[config.mk]
export PLATFORM = asap7
export DESIGN_NAME = flpt_band_add_sched
export DESIGN_NICKNAME = d
export VERILOG_FILES = /design/src/rtl/flpt_band_add_sched.sv
export SDC_FILE = /design/constraint.sdc
export NUM_CORES = 1
export LEC_CHECK = 0
export BUFFER_PORTS_ARGS = -buffer_cell BUFx4_ASAP7_75t_R
export CORE_MARGIN = 0.5
export CORE_UTILIZATION = 45
export CORNER = WC
export CTS_CLUSTER_SIZE = 10
export DETAILED_ROUTE_END_ITERATION = 6
export GPL_TIMING_DRIVEN = 0
export PLACE_DENSITY = 0.72
export SLEW_MARGIN = 20
export SYNTH_ARGS = -nofsm -noshare
export SYNTH_HDL_FRONTEND = slang
export SYNTH_SLANG_ARGS = --single-unit
[constraint.sdc]
# times in ps, capacitances in fF
create_clock -name clk -period 1810 [get_ports clk]
set_input_delay 0 -clock clk [delete_from_list [all_inputs] [get_ports clk]]
set_output_delay 0 -clock clk [all_outputs]
set_load 2 [all_outputs]
[src/rtl/flpt_band_add_sched.sv]
// Round-robin scheduler feeding NREQ band operand pairs into a shared 2-stage float add (align, add/normalize).
// Optional FLPT_SAT_EN: saturate mantissa/exponent on exponent overflow instead of wrapping.
module flpt_band_add_sched #(
  parameter int NREQ = 4,
  parameter int MW   = 5,
  parameter int EW   = 5
) (
  input  logic               clk,
  input  logic               rst_n,
  input  logic [NREQ-1:0]    req,
  input  logic [NREQ*MW-1:0] op_m1,
  input  logic [NREQ*EW-1:0] op_e1,
  input  logic [NREQ*MW-1:0] op_m2,
  input  logic [NREQ*EW-1:0] op_e2,
  output logic [NREQ-1:0]    ack,
  output logic               res_valid,
  input  logic               res_ready,
  output logic [MW-1:0]      res_m,
  output logic [EW-1:0]      res_e,
  output logic [2:0]         res_band
);
  localparam int PW = $clog2(NREQ);

  logic [NREQ-1:0][MW-1:0] m1_a, m2_a;
  logic [NREQ-1:0][EW-1:0] e1_a, e2_a;

  for (genvar g = 0; g < NREQ; g++) begin : g_unpack
    assign m1_a[g] = op_m1[g*MW +: MW];
    assign m2_a[g] = op_m2[g*MW +: MW];
    assign e1_a[g] = op_e1[g*EW +: EW];
    assign e2_a[g] = op_e2[g*EW +: EW];
  end

  logic [PW-1:0] rr_q, rr_d;
  logic          s1_vld_q, s1_vld_d;
  logic [MW-1:0] s1_m1_q, s1_m1_d, s1_m2_q, s1_m2_d;
  logic [EW-1:0] s1_e_q, s1_e_d;
  logic [PW-1:0] s1_band_q, s1_band_d;
  logic          res_valid_q, res_valid_d;
  logic [MW-1:0] res_m_q, res_m_d;
  logic [EW-1:0] res_e_q, res_e_d;
  logic [2:0]    res_band_q, res_band_d;

  logic          stall, s1_open, gnt_vld;
  logic [PW-1:0] gnt_idx;
  logic [PW:0]   scan;

  assign stall   = res_valid_q && !res_ready;
  // S1 accepts a new grant if it is empty or drains into S2 this cycle
  assign s1_open = !s1_vld_q || !stall;

  always_comb begin
    gnt_vld = 1'b0;
    gnt_idx = '0;
    scan    = '0;
    for (int k = 0; k < NREQ; k++) begin
      scan = {1'b0, rr_q} + (PW+1)'(k);
      if (scan >= (PW+1)'(NREQ)) scan = scan - (PW+1)'(NREQ);
      if (!gnt_vld && req[scan[PW-1:0]]) begin
        gnt_vld = 1'b1;
        gnt_idx = scan[PW-1:0];
      end
    end
    if (!rst_n || !s1_open) gnt_vld = 1'b0;
  end

  for (genvar g = 0; g < NREQ; g++) begin : g_ack
    assign ack[g] = gnt_vld && (gnt_idx == PW'(g));
  end

  always_comb begin
    rr_d = rr_q;
    if (gnt_vld) rr_d = (gnt_idx == PW'(NREQ-1)) ? '0 : gnt_idx + PW'(1);
  end

  logic [MW-1:0] g_m1, g_m2, al_m1, al_m2;
  logic [EW-1:0] g_e1, g_e2, al_e, diff;

  always_comb begin
    g_m1  = m1_a[gnt_idx];
    g_m2  = m2_a[gnt_idx];
    g_e1  = e1_a[gnt_idx];
    g_e2  = e2_a[gnt_idx];
    al_m1 = g_m1;
    al_m2 = g_m2;
    if (g_e1 >= g_e2) begin
      diff  = g_e1 - g_e2;
      al_e  = g_e1;
      al_m2 = (32'(diff) >= MW) ? '0 : g_m2 >> diff;
    end else begin
      diff  = g_e2 - g_e1;
      al_e  = g_e2;
      al_m1 = (32'(diff) >= MW) ? '0 : g_m1 >> diff;
    end
  end

  always_comb begin
    s1_vld_d  = s1_vld_q;
    s1_m1_d   = s1_m1_q;
    s1_m2_d   = s1_m2_q;
    s1_e_d    = s1_e_q;
    s1_band_d = s1_band_q;
    if (s1_open) begin
      s1_vld_d = gnt_vld;
      if (gnt_vld) begin
        s1_m1_d   = al_m1;
        s1_m2_d   = al_m2;
        s1_e_d    = al_e;
        s1_band_d = gnt_idx;
      end
    end
  end

  logic [MW:0] sum;
  logic [EW:0] e_inc;

  always_comb begin
    sum         = {1'b0, s1_m1_q} + {1'b0, s1_m2_q};
    e_inc       = {1'b0, s1_e_q} + (EW+1)'(1);
    res_valid_d = res_valid_q;
    res_m_d     = res_m_q;
    res_e_d     = res_e_q;
    res_band_d  = res_band_q;
    if (!stall) begin
      res_valid_d = s1_vld_q;
      if (s1_vld_q) begin
        res_band_d = 3'(s1_band_q);
        if (sum[MW]) begin
          res_m_d = sum[MW:1];
          res_e_d = e_inc[EW-1:0];
`ifdef FLPT_SAT_EN
          if (e_inc[EW]) begin
            res_m_d = '1;
            res_e_d = '1;
          end
`endif
        end else begin
          res_m_d = sum[MW-1:0];
          res_e_d = s1_e_q;
        end
      end
    end
  end

  always_ff @(posedge clk or negedge rst_n) begin
    if (!rst_n) begin
      rr_q        <= '0;
      s1_vld_q    <= 1'b0;
      s1_m1_q     <= '0;
      s1_m2_q     <= '0;
      s1_e_q      <= '0;
      s1_band_q   <= '0;
      res_valid_q <= 1'b0;
      res_m_q     <= '0;
      res_e_q     <= '0;
      res_band_q  <= '0;
    end else begin
      rr_q        <= rr_d;
      s1_vld_q    <= s1_vld_d;
      s1_m1_q     <= s1_m1_d;
      s1_m2_q     <= s1_m2_d;
      s1_e_q      <= s1_e_d;
      s1_band_q   <= s1_band_d;
      res_valid_q <= res_valid_d;
      res_m_q     <= res_m_d;
      res_e_q     <= res_e_d;
      res_band_q  <= res_band_d;
    end
  end

  assign res_valid = res_valid_q;
  assign res_m     = res_m_q;
  assign res_e     = res_e_q;
  assign res_band  = res_band_q;
endmodule
==> results of run 1 <==
[critical path, cell delays in order, from the launching register on]
cell         delay, ps
DFFASRHQNx1        129
AND2x2              51
AO21x2              40
AO221x2             68
BUFx6f              40
AND3x1              27
OR4x1               58
BUFx2               47
NOR2x1              35
FAx1               190
INVx1               53
AND3x1              51
NAND2x1             14
OA31x2              41
OR4x1               62
AOI22x1             23
[power by group]
| part | leakage [nW] | internal, mW | switching, mW |
|---|---|---|---|
| clock network | 14.1 | 0.00623 | 0.00541 |
| registers | 83.3 | 0.0281 | 0.00722 |
| logic | 605 | 0.0912 | 0.0755 |
| total | 702 | 0.126 | 0.0882 |
[cell type report]
cell class,count,share of cell area
Tie cell,34,0.02244
Clock buffer,8,0.01276
Inverter,52,0.03454
Tap cell,78,0.03432
Multi-Input combinational cell,321,0.5024
Timing Repair Buffer,109,0.1652
Sequential cell,33,0.1887
Buffer,30,0.03960
[per-layer routing]
metal / vias up / wire [µm]
M2: 2148 / 381
M3: 217 / 502
M6: 0 / 0
M5: 0 / 24
M7: - / 0
M1: 1740 / -
M4: 43 / 87
[logic make-up (layout without fill, tap and decap cells)]
| kind of cell | Yosys count | in the layout | share of synthesized area |
|---|---|---|---|
| AO/OA/AOI/OAI | 103 | 103 | 0.2255 |
| XOR/XNOR | 21 | 21 | 0.06628 |
| adder cells (fa/ha/maj) | 12 | 12 | 0.03673 |
| buffers and inverters | 82 | 199 | 0.09670 |
| flip-flops | 33 | 33 | 0.2462 |
| other | 2 | 34 | 0.001722 |
| AND/OR/NAND/NOR | 185 | 185 | 0.3268 |
[repair_timing]
action,CTS,global route
hold buffers,6,0
endpoints found under the hold margin,35,0
setup buffers,0,0
[sequential cells by signal, summed over array words and instances (netlist names), 2 cells and up]
name,count
s1_m2_q,5
s1_m1_q,5
res_band,2
rr_q,2
res_m,5
s1_e_q,5
s1_band_q,2
res_e,5
[placed cells by master, fill, tap and decap left out, types with 2 or more instances in the layout]
cell type    Yosys  layout
OA211x2         13      13
NAND3x1          2       2
NOR2x1          10      10
XNOR2x2         14      14
AND3x1          37      37
TIEHIx1          1      33
XOR2x2           7       7
AO32x1           3       3
BUFx6f           3       3
MAJx2            8       8
BUFx4            0     103
BUFx10           0       2
INVx1           51      51
OA22x2           3       3
NAND2x1         28      28
OR3x1           36      36
BUFx3            2       2
OA21x2          25      25
FAx1             4       4
OAI21x1          8       8
OA31x2           3       3
BUFx2           24      36
AOI21x1          7       7
DFFASRHQNx1     33      33
OR2x2            7       7
OR4x1            8       8
AND4x1           7       7
AND2x2          48      48
AO21x1          33      33
[per-stage QoR]
stage / util / total power, mW
after global placement: 0.5832 / 0.2011
after global routing: 0.5947 / 0.2234
after CTS: 0.5947 / 0.2145
final: 0.5947 / 0.2144
after detailed placement: 0.5832 / 0.2028
after floorplan: - / 0.1787
[Yosys cell counts (all sizes together) (4+ instances only)]
cell type   n
OA21       25
AO21       34
OAI21       8
AND4        7
FA          4
OR2         7
AOI21       7
NAND2      28
OR4         8
XNOR2      14
AND2       48
AND3       37
BUF        30
XOR2        7
DFFASRHQN  33
NOR2       10
OR3        36
MAJ         8
OA211      13
INV        52
[final timing paths]
path | to | slack, ps | cells past startpoint
setup reg to reg | s1_m1_q[0] | 851 | 15
setup / recovery | s1_m1_q[0] | 851 | 15
min in group asynchronous | s1_m2_q[4] | 44 | 4
hold reg to reg | res_m[2] | 82 | 1
max in group asynchronous | res_band[0] | 1709 | 4
hold / removal | res_valid | 13 | 5
==> results.json, run 1 <==
{
  "grt_max_degree": 34,
  "cts_buffers": 5,
  "fin_cells": 665,
  "use_m4": 0.02872,
  "hold_class": "in -> reg",
  "post_drt_wl_per_cell_um": 1.496,
  "fp.dieW_um": 11.63,
  "ys.flop_type": "DFFASRHQNx1",
  "crit_arrival_ps": 1009,
  "path_clk_slew_ps": 47,
  "grt_pass1_wl_mm": 1.702,
  "root_buffer": "BUFx2",
  "finalCriticalPeriod_ps": 959.5,
  "netlist_instances": 438,
  "dp_hpwl_um": 834.9,
  "grt_use_total": 0.09273,
  "leakagePower_nw": 702.3,
  "fillers": 654,
  "globalplace.congestion": 0.5590,
  "yosysTopAreaCellShare": 0.2462,
  "fin_worst_skew_ps": 8.038,
  "insertion_delay_ps": 76,
  "grtUsagem3": 0.2002,
  "coreArea_um2": 111.5,
  "whs_ps": 12.54,
  "io_buffers": 103,
  "grt_overflow_total": 0,
  "worst_pin_slew_ps": 236.3,
  "setup_ws_ps": 850.5,
  "timing.rr.start": "rr_q[1]",
  "post-route-drc-count": 0,
  "fin_area_um2": 66.28,
  "slew_headroom": 0.2615,
  "cp_max_fo": 10,
  "worstHoldStart": "res_ready",
  "cts-resized-gates": 0,
  "dp_worst_setup_slack_ps": 865.4,
  "async_flop_share": 1.000,
  "grt_util_m2": 0.2051,
  "synth_area_um2": 50.81,
  "clock-sinks": 33,
  "viasPerCell": 6.238,
  "busiest_layer": "M2",
  "postSynthAreaPerCell_um2": 0.1160,
  "die-area_um2": 135.2,
  "area_growth_pct": 30.45,
  "cts.htree.levels": 2,
  "outcome": "complete, no violations",
  "placed_area_um2": 65.00,
  "rsz0062_at_grt": "false",
  "drive_gt1_frac": 0.4753,
  "firstDrtPassIters": 3,
  "critPathKind": "reg -> reg",
  "nets": 677,
  "ios": 105,
  "yosys_warnings": 1,
  "wirelength_um": 995,
  "max-vdd-ir-drop_v": 0.001807,
  "vias": 4148,
  "n_antenna_cell": 0,
  "hold_viol_final": 0,
  "synth_area_leader_cell": "DFFASRHQNx1",
  "initial_core_util": 0.4559,
  "min_period_over_period": 0.5301,
  "finalSetupViolCount": 0,
  "cp-end-kind": "flop",
  "drt_iter0_drc": 102,
  "ys_seq_area_frac": 0.2462,
  "startpoint_type": "flop",
  "seq_area_um2": 12.51,
  "multiInputGateArea_um2": 33.30,
  "grt_pass1_vias": 4090,
  "drv_slew": 0,
  "dp.cells": 651,
  "max_cap_violations": 0,
  "fin_setup_tns_ps": 0,
  "cp_data_required_time_ps": 1860,
  "synthTopCellsByArea": "DFFASRHQNx1 (25%), AND2x2 (8.3%), AND3x1 (6.4%)",
  "p_per_area_nw_per_um2": 3235,
  "num_rows": 39,
  "cts_tree": "done",
  "synth-seq-cells": 33,
  "fp.dieH_um": 11.63,
  "clock_path_buffers": 2,
  "worstSetupStartpoint": "rr_q[1]",
  "synth.distinct_cells": 40,
  "ant_nets": 0,
  "max_freq_mhz": 1042
}
Note: power is estimated with default switching activity, not from simulation.
==> run 2, diff against run 1 <==
--- a/config.mk
+++ b/config.mk
@@ -12,7 +12,7 @@
 export CTS_CLUSTER_SIZE = 10
 export DETAILED_ROUTE_END_ITERATION = 6
 export GPL_TIMING_DRIVEN = 0
-export PLACE_DENSITY = 0.72
+export PLACE_DENSITY = 0.74
 export SLEW_MARGIN = 20
 export SYNTH_ARGS = -nofsm -noshare
 export SYNTH_HDL_FRONTEND = slang
==> constraint.sdc (replaced) <==
# times in ps, capacitances in fF
create_clock -name clk -period 790 [get_ports clk]
set_input_delay 0 -clock clk [delete_from_list [all_inputs] [get_ports clk]]
set_output_delay 0 -clock clk [all_outputs]
set_load 2 [all_outputs]
==> results.json, run 2 (synthesis gave the netlist of run 1 again) <==
{
  "leakagePower_nw": 774.1,
  "root_buffer": "BUFx2",
  "final_common_cell": "BUFx4",
  "finalCriticalPeriod_ps": 800.1,
  "coreArea_um2": 111.5,
  "route.m3.wl_um": 572,
  "crit_family": "simple AND/OR/NAND/NOR gates",
  "max-vdd-ir-drop_v": 0.003662,
  "layout_common_cells": "BUFx4 (103), BUFx2 (57), INVx1 (49)",
  "n_antenna_cell": 0,
  "post_drt_wl_per_cell_um": 1.531,
  "cp_max_fo": 6,
  "critPathMaxStageDelay_ps": 116,
  "dp_hpwl_um": 844.3,
  "regToRegSetupSlack_ps": -10,
  "grt_pass1_wl_mm": 1.774,
  "area_growth_pct": 38.88,
  "critPathKind": "reg -> reg",
  "intPower_mw": 0.3318,
  "outcome": "complete, but fails checks",
  "rr_endpoint": "s1_m1_q[3]",
  "cp_num_buf_inv": 4,
  "power_switching_share": 0.3961,
  "cp-end-kind": "flop",
  "nets": 720,
  "num_rows": 39,
  "worst-r2r-cell-count": 15,
  "slew_headroom": 0.3270,
  "hold_viol_final": 0,
  "pwr-share-comb": 0.806,
  "crit_slowest_cell": "DFFASRHQNx1",
  "wirelength_mm": 1.084,
  "m2Wirelength_um": 390,
  "cp_data_required_time_ps": 834,
  "die-area_um2": 135.2,
  "crit_arrival_ps": 844,
  "worst_pin_slew_ps": 215.4,
  "grt_max_degree": 34,
  "cts_buffers": 5,
  "finalSetupViolCount": 5,
  "rsz0062_at_grt": "true",
  "timing.rr.start": "rr_q[1]",
  "max_cap_violations": 0,
  "whs_path_depth": 5,
  "min_period_over_period": 1.013,
  "cts.htree.levels": 2,
  "drt_iter0_drc": 102,
  "viasPerCell": 6.206,
  "p_per_area_nw_per_um2": 7805,
  "min_to": "res_valid",
  "drive_gt1_frac": 0.5190,
  "initial_core_util": 0.4559,
  "drv_slew": 0,
  "fp.dieW_um": 11.63,
  "power_frac_clock": 0.048,
  "worstHoldStart": "res_ready",
  "p_switching_mw": 0.2182,
  "io_buffers": 103,
  "power_frac_seq": 0.146,
  "m4_wirelength_um": 94,
  "cts_tree": "done",
  "globalplace.congestion": 0.5734,
  "finalPower_mw": 0.5508,
  "insertion_delay_ps": 76,
  "clock_path_buffers": 2,
  "fin_area_um2": 70.57,
  "ios": 105,
  "setup_ws_ps": -10.10,
  "fin_worst_skew_ps": 8.551,
  "hold_class": "in -> reg",
  "firstDrtPassIters": 3,
  "grt_overflow_total": 0,
  "path_clk_slew_ps": 46,
  "placed_area_um2": 65.16,
  "grt_use_total": 0.09657,
  "fp.dieH_um": 11.63,
  "clock-sinks": 33,
  "max_freq_mhz": 1250,
  "startpoint_type": "flop",
  "violations": "setup timing",
  "grt_pass1_vias": 4295,
  "post-route-drc-count": 0,
  "ant_nets": 0,
  "path_cells": "AND2x2 -> AO21x2 -> AO221x2 -> BUFx6f -> BUFx6f -> BUFx12f -> BUFx3 -> OR3x1 -> AND4x2 -> OR2x2 -> AND5x1 -> OA22x2 -> OR2x2 -> OR5x1 -> OAI22x1",
  "vias": 4394
}
-- run 2: changes by cell type in the layout (fill, tap and decap cells not counted) --
cell    before  now
BUFx2       36   57
BUFx3        2   13
BUFx6f       3   13
INVx1       51   49
INVx2        1    3
NOR2x1      10    8
NOR2x2       0    2
AND2x2      48   47
AND2x4       0    1
AND4x1       7    6
AND4x2       0    1
BUFx4f       0    1
-- run 2: timing repair --
action | 4_1_cts | 5_1_grt
hold buffers | 6 | 0
gates resized for setup | 10 | 12
cloned | 1 | 0
endpoints found under the setup margin | 14 | 14
pin swaps | 19 | 24
setup buffers | 25 | 18
hold endpoints to repair | 35 | 0
-- run 2: layer usage --
layer | GRT usage | share of wire
M7 | 0 | 0
M6 | 0 | 0
M5 | 0.01804 | 0.024
M4 | 0.02902 | 0.087
M3 | 0.2127 | 0.53
M2 | 0.2078 | 0.36
-- run 2: layout make-up --
cell class              instances  area, µm²
fillers                       660      40.88
tie cells                      34      1.487
inverters                      52      2.318
plain buffers                  29      2.974
well taps                      78      2.274
repair buffers                153      14.67
clock buffers                   8     0.8456
multi-input cells             321      33.49
flip-flops and latches         33      12.51
-- run 2: worst max path at each step --
stage | from | end | slack [ps] | depth (start not counted)
finish | rr_q[1] | s1_m1_q[3] | -10 | 15
global route | rr_q[1] | s1_m1_q[3] | -25 | 15
CTS | rr_q[1] | s1_e_q[3] | -6 | 16
detailed placement | rr_q[1] | s1_m1_q[0] | -132 | 13
global placement | rr_q[1] | s1_m1_q[0] | -123 | 13
floorplan | rr_q[1] | s1_m1_q[0] | -47 | 15
-- run 2: power groups by stage --
stage	Combinational [mW]	Clock, mW	Sequential (mW)
floorplan	0.331	0	0.0804
global placement	0.380	0	0.0821
detailed placement	0.384	0	0.0826
CTS	0.421	0.0270	0.0808
global route	0.463	0.0283	0.0821
finish	0.444	0.0265	0.0805
-- run 2: metrics by stage --
step / hold WS (ps) / setup WS [ps] / TNS, ps / instances / util
2_1_floorplan: -28.25 / -47.40 / -60.25 / 470 / -
3_3_place_gp: 27.79 / -122.9 / -442.5 / 651 / 0.5846
3_5_place_dp: 28.48 / -131.8 / -490.3 / 651 / 0.5846
4_1_cts: 13.28 / -5.850 / -14.66 / 691 / 0.6181
5_1_grt: 12.24 / -24.68 / -148.4 / 708 / 0.6332
6_report: 15.46 / -10.10 / -18.08 / 708 / 0.6332
-- run 2: tightest hold or removal path, stage by stage --
cell and delay [ps]:
BUFx2 19, BUFx4 33, BUFx2 27, OAI21x1 12, BUFx2 27
